`config.mk`:
```
export PLATFORM = ihp-sg13g2
export DESIGN_NAME = shift_left8_seq_flat
export DESIGN_NICKNAME = d
export VERILOG_FILES = /design/src/rtl/shift_left8_seq_if.sv /design/src/rtl/shift_left8_seq.sv /design/src/flat_wrapper.sv
export SDC_FILE = /design/constraint.sdc
export NUM_CORES = 1
export LEC_CHECK = 0
export BUFFER_PORTS_ARGS = -buffer_cell sg13g2_buf_2
export CORE_AREA = 22 22 85 88
export DETAILED_ROUTE_END_ITERATION = 16
export DIE_AREA = 0 0 107 110
export HOLD_SLACK_MARGIN = 0.05
export PLACE_DENSITY = 0.73
export SYNTH_ARGS = -nofsm -noshare
export SYNTH_HDL_FRONTEND = slang
export SYNTH_SLANG_ARGS = --single-unit
```
`constraint.sdc`:
```
create_clock -name clk -period 1.2 [get_ports clk]
set_input_delay 0.06 -clock clk [delete_from_list [all_inputs] [get_ports clk]]
set_output_delay 0.06 -clock clk [all_outputs]
set_load 0.02 [all_outputs]
```
`src/rtl/shift_left8_seq_if.sv`:
```
// Handshake and data bundle for the sequential 8-bit shift/rotate unit.
// The requester drives start/op/d_in/shamt and observes d_out/busy/done.
interface shift_left8_seq_if;
    logic       start;
    logic       op;
    logic [7:0] d_in;
    logic [2:0] shamt;
    logic [7:0] d_out;
    logic       busy;
    logic       done;

    modport master (
        output start, op, d_in, shamt,
        input  d_out, busy, done
    );

    modport slave (
        input  start, op, d_in, shamt,
        output d_out, busy, done
    );
endinterface

```
`src/rtl/shift_left8_seq.sv`:
```
// Sequential 8-bit left shifter / rotator: one bit position per clock.
// An operation is accepted in IDLE, stepped in SHIFT until the counter
// reaches its last step, and signalled by a single-cycle DONE state.
module shift_left8_seq (
    input  logic            clk,
    input  logic            reset,
    shift_left8_seq_if.slave bus
);

    typedef enum logic [1:0] {
        IDLE  = 2'd0,
        SHIFT = 2'd1,
        DONE  = 2'd2
    } state_t;

    state_t     state;
    state_t     state_next;
    logic [7:0] work;
    logic [2:0] count;
    logic       op_q;
    logic [7:0] d_out_q;
    logic [7:0] step_val;

    // One step of the latched operation: zero fill or wrap of the MSB.
    assign step_val = {work[6:0], op_q & work[7]};

    // Outputs are pure decodes of the state register, so no input reaches them.
    assign bus.busy  = (state == SHIFT);
    assign bus.done  = (state == DONE);
    assign bus.d_out = d_out_q;

    // State register.
    always_ff @(posedge clk or posedge reset) begin
        if (reset) begin
            state <= IDLE;
        end else begin
            state <= state_next;
        end
    end

    // Next-state logic; start is only looked at in IDLE and DONE always falls back to IDLE.
    always_comb begin
        state_next = state;
        unique case (state)
            IDLE: begin
                if (bus.start) begin
                    state_next = (bus.shamt == 3'd0) ? DONE : SHIFT;
                end
            end
            SHIFT: begin
                if (count == 3'd1) begin
                    state_next = DONE;
                end
            end
            DONE: begin
                state_next = IDLE;
            end
            default: begin
                state_next = IDLE;
            end
        endcase
    end

    // Datapath: operand capture in IDLE, stepping in SHIFT, result published on entry to DONE.
    always_ff @(posedge clk or posedge reset) begin
        if (reset) begin
            work    <= 8'h00;
            count   <= 3'd0;
            op_q    <= 1'b0;
            d_out_q <= 8'h00;
        end else begin
            unique case (state)
                IDLE: begin
                    if (bus.start) begin
                        work  <= bus.d_in;
                        op_q  <= bus.op;
                        count <= bus.shamt;
                        if (bus.shamt == 3'd0) begin
                            d_out_q <= bus.d_in;
                        end
                    end
                end
                SHIFT: begin
                    work  <= step_val;
                    count <= count - 3'd1;
                    if (count == 3'd1) begin
                        d_out_q <= step_val;
                    end
                end
                DONE: begin
                    work <= work;
                end
                default: begin
                    work <= work;
                end
            endcase
        end
    end

endmodule

```
`src/flat_wrapper.sv`:
```
// flat-port wrapper written by rule: the top's interface ports become plain ports
module shift_left8_seq_flat 
  (clk, reset, bus_start, bus_op, bus_d_in, bus_shamt, bus_d_out, bus_busy, bus_done);
  shift_left8_seq_if bus_i ();
  input  logic clk;
  input  logic reset;
  input wire logic [$bits(bus_i.start)-1:0] bus_start;
  input wire logic [$bits(bus_i.op)-1:0] bus_op;
  input wire logic [$bits(bus_i.d_in)-1:0] bus_d_in;
  input wire logic [$bits(bus_i.shamt)-1:0] bus_shamt;
  output wire logic [$bits(bus_i.d_out)-1:0] bus_d_out;
  output wire logic [$bits(bus_i.busy)-1:0] bus_busy;
  output wire logic [$bits(bus_i.done)-1:0] bus_done;
  assign bus_i.start = bus_start;
  assign bus_i.op = bus_op;
  assign bus_i.d_in = bus_d_in;
  assign bus_i.shamt = bus_shamt;
  assign bus_d_out = bus_i.d_out;
  assign bus_busy = bus_i.busy;
  assign bus_done = bus_i.done;
  shift_left8_seq u_core (.clk(clk), .reset(reset), .bus(bus_i));
endmodule
```
# Word-level counts from Yosys, hierarchy flattened
# Index checks and enable logic that the tools add are counted.
# classes
add_sub_neg	1
n_eq_ne	6
n_bitwise	1
mux	12
n_reduce_logical	7
# ops
cell	count
8-bit 2-to-1 mux	4
8-bit one-hot mux with 2 select lines	2
2-bit 2-to-1 mux	3
3-bit one-hot mux with 2 select lines	1
2-bit AND reduction	3
2-bit by 1-bit inequality test with 1-bit output, second input constant	2
2-bit one-hot mux with 2 select lines	1
4-bit AND reduction	1
3-bit by 1-bit == test with 1-bit output, second input constant	1
3-bit zero test	1
3-bit 2-to-1 mux	1
3-bit by 1-bit subtractor with 3-bit output, second input constant	1
2-bit by 1-bit == test with 1-bit output, second input constant	1
2-bit == test, second input constant	1
2-bit zero test	1
2-bit inequality test, second input constant	1
2-bit nonzero test	1
1-bit bitwise AND	1
# totals
ff_bits	22
output_inout_bits	10

# Depth between registers and ports, before layout
# Gate-level depths: netlist of the first run.
# logic_depth
word_depth	4
ltp_mapped	6
ltp_nobuf	5

# Worst setup path after synthesis of the first run
# No wires, ideal clock.
# synth_path
kind	reg-to-reg
from	register u_core.state[0]
to	register u_core.d_out_q[0] (netlist: u_core.bus.d_out[0])
setup_slack_ns	0.268
stages_incl_launch_ff	7
required_ns	1.078
period_less_slack_ns	0.932
n_path_buf	1
arrival_ns	0.810
setup_ns	0.122
cell_sequence	dfrbpq_1 nand2b_2 inv_4 nand3_1 o21ai_1 buf_8 mux2_1
# synth_via
elab_chain_len	3
elab_cells_between_ends	8
cone_classes	4 x eq/ne; 1 x mux; 3 x reduce/logical
# synth_rtl
element	line_no	source
start: declaration	shift_left8_seq.sv:16	state_t state;
start signal: assignment	shift_left8_seq.sv:37	state <= state_next;
2-bit by 1-bit == test with 1-bit output *	n/a	
net bus_busy	flat_wrapper.sv:12	output wire logic [$bits(bus_i.busy)-1:0] bus_busy;
2-bit by 1-bit inequality test with 1-bit output (no line) / 2-bit nonzero test (equally long branches)	n/a	
4-bit AND reduction (no line)	n/a	
end signal: assignment	shift_left8_seq.sv:79	d_out_q <= bus.d_in;
end signal: assignment	shift_left8_seq.sv:87	d_out_q <= step_val;
end: declaration	shift_left8_seq.sv:21	logic [7:0] d_out_q;
# The timed path passes the listed nets; every way through them passes the cells marked *.
# A chain may end at the register's enable or synchronous reset.

# Worst setup path after layout of the first run
# layout_path
from	register u_core.state[1]
to	register u_core.d_out_q[6] (netlist: u_core.bus.d_out[6])
# layout_via
elab_chain_len	3
elab_cells_between_ends	8
cone_classes	4 x eq/ne; 1 x mux; 3 x reduce/logical
# layout_rtl
element	line_no	source
2-bit by 1-bit == test with 1-bit output / 2-bit zero test (equally long branches)	shift_left8_seq.sv:72	unique case (state)
2-bit by 1-bit inequality test with 1-bit output (no line), or another cell as far along	n/a	
4-bit AND reduction (no line)	n/a	
# Parallel ways exist; a longest one is shown, timed or not.

==> impl_results.md, run 1 <==
- Top cell type's share of synthesized area: 57.8%
- HPWL Detailed: 2.38 mm
- First-pass GRT wire length: 4.69 mm
- Cell Area, Synth: 0.00187 sq mm
- Die X: 107 um
- Worst Setup End Kind: flip-flop
- Fmax: 939 MHz
- Clk Latency, worst-skew pair: 0.20 ns
- Via count: 670
- FF-to-FF Start: u_core.state[1]
- Drt via density: 5.68
- Ant. Diodes: 0
- Worst vdd ir: 7.25 mV
- Sequential cell area: 0.00108 sq mm
- Avg WL per Cell: 26.0 um
- Fill count: 236
- Layout area overhead: 16.1%
- Mapped Avg Cell Area: 22.7 sq um
- Clock Sinks: 22
- Post-layout util: 53.6%
- IO Pins: 25
- Clock root cell: buf_2
- Buf/Inv on CP: 2
- Initial Utilization: 46.2%
- Post-Syn Nets: 97
- Hold Startpoint: bus_shamt[2]
- Clock buffer depth: 2
- Worst path slowest cell: dfrbpq_1
- Largest net degree at the start of global routing: 9
- Final net count: 133
- Dpl cell area: 0.00209 sq mm
- Drt pass-1 iters: 4
- Drc violations: 0
- Kind of critical path: flip-flop to flip-flop
- Final Non-Filler Cells: 118
- Die height: 110 um
- CTS tree: done
- Cell type with the largest total area after synthesis: dfrbpq_1
- Critical Path Source Type: flip-flop
- # Taps: 0
- Final worst path period need: 1.07 ns
- Max-fanout violation count: 0
- Initial DRC count: 45
- Yosys warning count: 1
- Slew Viols, Final: 0
- Period utilization: 88.8%
- Setup violations, final: 0
- Main synth FF type: dfrbpq_1
- Initial antenna violation count: 0
- PD cells: 1350 mW/mm^2
- GPL Wtd Cong: 0.502
- CP required: 1.29 ns
- Gr usage total: 3.88%
- Worst slew pin tran: 0.229 ns
- Vias in the first global route: 727
- Most frequent cell after synthesis: mux2_1
- Top delay family on crit path: simple AND/OR/NAND/NOR gates
- Cell leakage power: 128 nW
- Max-cap violations: 0
- Antenna viol nets, final: 0
- Final wirelength: 3.07 mm
- Largest cells by area after synthesis: dfrbpq_1 58%, mux2_1 23%, o21ai_1 3.9%, nor2_1 1.6%, a21oi_1 1.5%
- Core Box Area: 0.00404 sq mm
- RSZ-0062 raised after global routing: false
- Final Hold Fails: 0
- Htree depth: 2
- Flops & latches, synth: 22
- Placed cells: 110
- Distinct cells, synth: 21
- Setup TNS: 0 ns
- Max_slew headroom: 90.9%
- Worst stage delay on the critical path: 0.23 ns
- Gr ovfl total: 0
- Area of the multi-input gates: 713 sq um
- Commonest cells in the netlist: 24 x mux2_1, 22 x dfrbpq_1, 8 x o21ai_1
- Worst-path cell chain: nand2b_2 > inv_4 > nand3_1 > o21ai_1 > buf_2 > mux2_1
- Maximum net fanout on the critical path: 8
- Register area share after synthesis: 57.8%
- Post-Layout Inst Area: 0.00216 sq mm
- Standard-cell row count: 17
- Post-CTS Setup Inserts: 0
- IO Port Bufs: 24
- Worst Skew: 0.00899 ns
- Worst Hold Class: input pin to flip-flop
- Clk slew on worst S/H paths: 0.07 ns
- Post-Syn Instances: 82
- Share of layout cells above drive strength 1: 29.7%
- DIE AREA: 0.0118 sq mm
- TritonCTS Buffers: 5
- Status: complete, no violations
- CP startpoint: u_core.state[1]
- Worst EP arrival: 1.15 ns
-- layout make-up --
class	count	area share (%)
clock inverter	2	0.503
timing repair buffer	32	13.3
clock buffer	5	2.10
inverter	4	1.26
multi-input combinational	53	32.9
sequential	22	49.9
-- report_power, final --
part / internal [mW] / switching [mW] / total, mW
logic: 0.563 / 0.453 / 1.02
clock network: 0.0883 / 0.153 / 0.241
registers: 1.51 / 0.151 / 1.66
total: 2.16 / 0.757 / 2.92
-- cells in the final DEF, fill, tap and decap left out, types with 2 or more instances in the layout --
cell | synthesis | routed
mux2_1 | 24 | 24
buf_1 | 0 | 5
buf_2 | 1 | 31
dfrbpq_1 | 22 | 21
nor2_1 | 4 | 4
and2_1 | 2 | 2
a21oi_1 | 3 | 3
nand3_1 | 2 | 2
inv_1 | 3 | 5
a21o_1 | 2 | 2
o21ai_1 | 8 | 8
-- worst paths after layout --
check / end / slack [ns] / depth (start not counted)
hold / removal: u_core.count[2] / 0.07 / 3
min in group asynchronous: u_core.work[3] / 0.17 / 2
setup reg to reg: u_core.bus.d_out[6] / 0.13 / 6
setup / recovery: u_core.bus.d_out[6] / 0.13 / 6
hold reg to reg: u_core.count[2] / 0.32 / 2
max in group asynchronous: u_core.work[5] / 0.72 / 3
-- metal layers --
metal / wire length (um) / share of wire, % / GRT usage, % / up-vias
Metal5: 0 / 0 / 0 / -
Metal4: 10 / 0.33 / 0 / 0
Metal3: 1430 / 47 / 6.24 / 2
Metal2: 1630 / 53 / 9.64 / 290
Metal1: - / - / - / 378
-- per-stage QoR --
step	power [mW]	hold slack, ns	setup slack, ns
2_1_floorplan	2.44	0.189	0.268
3_3_place_gp	2.69	0.250	0.178
3_5_place_dp	2.70	0.262	0.110
4_1_cts	2.94	0.0671	0.111
5_1_grt	3.07	0.0715	0.0313
6_report	2.92	0.0696	0.135
-- timing repair --
item	in CTS	in global routing
hold buffers	1	0
endpoints found under the setup margin	0	3
resized for setup	0	1
endpoints found under the hold margin	1	0
-- worst min-delay path, cell delays in order --
cell and delay, ns:
buf_2 0.06, a21oi_1 0.07, o21ai_1 0.05
-- cell families after synthesis --
logic type,after synthesis,synth area share [%]
muxes,24,23.3
DFF,22,57.8
and+or+nand+nor,15,7.59
AOI/OAI and AO/OA,14,7.29
buffers and inverters,7,3.99
-- registers in the layout, summed over array words and instances, names as in the netlist --
register          cells
u_core.work           8
u_core.count          3
u_core.state          2
u_core.op_q           1
u_core.bus.d_out      8
(Power assumes the default switching activity.)
==> inputs of run 2 (changes only) <==
--- a/config.mk
+++ b/config.mk
@@ -6,11 +6,11 @@
 export NUM_CORES = 1
 export LEC_CHECK = 0
 export BUFFER_PORTS_ARGS = -buffer_cell sg13g2_buf_2
-export CORE_AREA = 22 22 85 88
+export CORE_MARGIN = 22
+export CORE_UTILIZATION = 48
 export DETAILED_ROUTE_END_ITERATION = 16
-export DIE_AREA = 0 0 107 110
 export HOLD_SLACK_MARGIN = 0.05
-export PLACE_DENSITY = 0.73
+export PLACE_DENSITY = 0.76
 export SYNTH_ARGS = -nofsm -noshare
 export SYNTH_HDL_FRONTEND = slang
 export SYNTH_SLANG_ARGS = --single-unit
==> constraint.sdc (replaced) <==
create_clock -name clk -period 0.9 [get_ports clk]
set_input_delay 0.045 -clock clk [delete_from_list [all_inputs] [get_ports clk]]
set_output_delay 0.045 -clock clk [all_outputs]
set_load 0.1 [all_outputs]
==> run 2 against run 1 <==
  * The run now ends with negative setup slack unresolved
  * Cell count rose by 10%
  * Worst setup slack worse by 0.21 ns
  * Sequential power rose by 31%
  * Combinational power is 130% higher
  * Cell area rose by 8.5%
  * Via count increased by 12%
  * Sequential share of layout area fell by 3.8 points
  * Global-route usage grew 0.53 points
  * Clock skew shrank 0.0036 ns
  * Largest power group is now combinational cells
  * Highest routed layer unchanged
==> impl_results.md, run 2 (synthesis results as in run 1) <==
- Status: complete, but fails checks (was complete, no violations)
- Violated checks: negative setup slack
- Gr ovfl total: 0 (unchanged)
- HPWL Detailed: 2.71 mm (was 2.38 mm)
- Final Hold Fails: 0 (unchanged)
- Worst Setup EP: u_core.bus.d_out[7] (was u_core.bus.d_out[6])
- CTS tree: done (unchanged)
- CP startpoint: u_core.state[0] (was u_core.state[1])
- Htree depth: 2 (unchanged)
- Placed cells: 120 (was 110)
- Drt pass-1 iters: 4 (unchanged)
- CP required: 0.99 ns (was 1.29 ns)
- Share of layout cells above drive strength 1: 36.2% (was 29.7%)
- Cell leakage power: 105 nW (was 128 nW)
- Gr usage total: 4.41% (was 3.88%)
- Drc violations: 0 (unchanged)
- Leading cell type in the layout, fill and taps excluded: buf_2 (unchanged)
- Final worst path period need: 0.972 ns (was 1.07 ns)
- Worst slack at placement: -0.0447 ns (was 0.110 ns)
- Clock buffer depth: 2 (unchanged)
- Clock root cell: buf_2 (unchanged)
- FF-to-FF Start: u_core.state[0] (was u_core.state[1])
- Avg WL per Cell: 26.3 um (was 26.0 um)
- Drt via density: 5.76 (was 5.68)
- Critical Path Source Type: flip-flop (unchanged)
- Clk Latency, worst-skew pair: 0.20 ns (about the same)
- Worst vdd ir: 8.99 mV (was 7.25 mV)
- Die height: 106 um (was 110 um)
- Clock Sinks: 22 (unchanged)
- Post-layout util: 62.7% (was 53.6%)
- Initial Utilization: 49.8% (was 46.2%)
- IO Port Bufs: 24 (unchanged)
- R2R Setup Slk: -0.07 ns (was 0.13 ns)
- Fmax: 1030 MHz (was 939 MHz)
- Largest net degree at the start of global routing: 9 (unchanged)
- Final net count: 144 (was 133)
- Maximum net fanout on the critical path: 5 (was 8)
- # Taps: 0 (unchanged)
- Max-cap violations: 0 (unchanged)
- Worst Setup End Kind: flip-flop (unchanged)
- Clk slew on worst S/H paths: 0.07 ns (about the same)
- IO Pins: 25 (unchanged)
- PD cells: 2070 mW/mm^2 (was 1350 mW/mm^2)
- Final wirelength: 3.42 mm (was 3.07 mm)
- Final Non-Filler Cells: 130 (was 118)
- DIE AREA: 0.0113 sq mm (was 0.0118 sq mm)
- Setup violations, final: 16 (was 0)
- GPL Wtd Cong: 0.478 (was 0.502)
- Vias in the first global route: 790 (was 727)
- Initial DRC count: 39 (was 45)
- Initial antenna violation count: 0 (unchanged)
- Die X: 106 um (was 107 um)
- Total Power: 4.86 mW (was 2.92 mW)
- Standard-cell row count: 16 (was 17)
- Layout area overhead: 25.9% (was 16.1%)
- Fill count: 182 (was 236)
- Worst slew pin tran: 0.219 ns (was 0.229 ns)
- Ant. Diodes: 0 (unchanged)
- Max_slew headroom: 91.3% (was 90.9%)
- Antenna viol nets, final: 0 (unchanged)
- Worst Hold Class: input pin to flip-flop (unchanged)
- Reg2reg path depth: 5 (was 6)
- Core Box Area: 0.00374 sq mm (was 0.00404 sq mm)
- Slew Viols, Final: 0 (unchanged)
- Most frequent cells in the layout: 33 x buf_2, 24 x mux2_1, 20 x dfrbpq_1, 10 x buf_1, 8 x o21ai_1 (was 31 x buf_2, 24 x mux2_1, 21 x dfrbpq_1, 8 x o21ai_1)
- RSZ-0062 raised after global routing: true (was false)
- Worst Skew: 0.00536 ns (was 0.00899 ns)
- Hold Startpoint: bus_shamt[2] (unchanged)
- Worst r2r dst: u_core.bus.d_out[7] (was u_core.bus.d_out[6])
- TritonCTS Buffers: 5 (unchanged)
- Max-fanout violation count: 0 (unchanged)
- Period utilization: 108% (was 88.8%)
- Worst EP arrival: 1.06 ns (was 1.15 ns)
- First-pass GRT wire length: 5.10 mm (was 4.69 mm)
- Final setup margin: -0.0717 ns (was 0.135 ns)
- Kind of critical path: flip-flop to flip-flop (unchanged)
- Via count: 749 (was 670)
## run 2: cell types whose count changed in the layout (fill, tap and decap cells not counted), sizes merged
| cell | before | now |
|---|---|---|
| buf | 36 | 48 |
## run 2: repair_timing
item / 4_1_cts / 5_1_grt
setup buffers: 0 / 1
hold endpoints to repair: 1 / 0
pin swaps: 1 / 2
setup endpoints to repair: 19 / 19
cloned: 0 / 0
hold buffers: 1 / 0
gates resized for setup: 7 / 6
## run 2: layout make-up
type	instances	area (sq um)	area share (%)
Clock inverter	2	10.9	0.464
Clock buffer	6	52.6	2.24
Inverter	4	36.3	1.55
Sequential cell	22	1080	46.1
Multi-Input combinational cell	53	731	31.1
Timing Repair Buffer	43	435	18.5
## run 2: per-stage QoR
step                      TNS [ns]  cell area (sq um)  hold WS [ns]
after floorplan             -0.475               1880         0.174
after global placement     -0.0849               2200         0.236
after detailed placement    -0.329               2200         0.239
after CTS                   -0.474               2320        0.0652
after global routing         -1.58               2350        0.0803
final                       -0.697               2350        0.0736
## run 2: how the worst min path moves through the flow
| stage | to | slack, ns | cells after the start |
|---|---|---|---|
| after floorplan | u_core.op_q | 0.17 | 1 |
| after global routing | u_core.count[2] | 0.08 | 3 |
| after CTS | u_core.count[2] | 0.07 | 3 |
| after detailed placement | u_core.op_q | 0.24 | 2 |
| final | u_core.count[2] | 0.07 | 3 |
| after global placement | u_core.op_q | 0.24 | 2 |
## run 2: critical path, cell delays in order (launching register included)
cell and delay [ns]:
dfrbpq_2 0.22, nor2b_2 0.09, nand2_2 0.07, o21ai_1 0.14, buf_4 0.16, mux2_1 0.16
## run 2: power breakdown
part	internal, mW	switching (mW)	total (mW)
combinational	0.977	1.36	2.34
sequential	2.01	0.167	2.18
clock	0.130	0.211	0.342
## run 2: routing by layer
layer | wire [um] | GRT usage, %
Metal5 | 0 | 0
Metal4 | 68 | 0
Metal3 | 1290 | 5.92
Metal2 | 2060 | 12.7
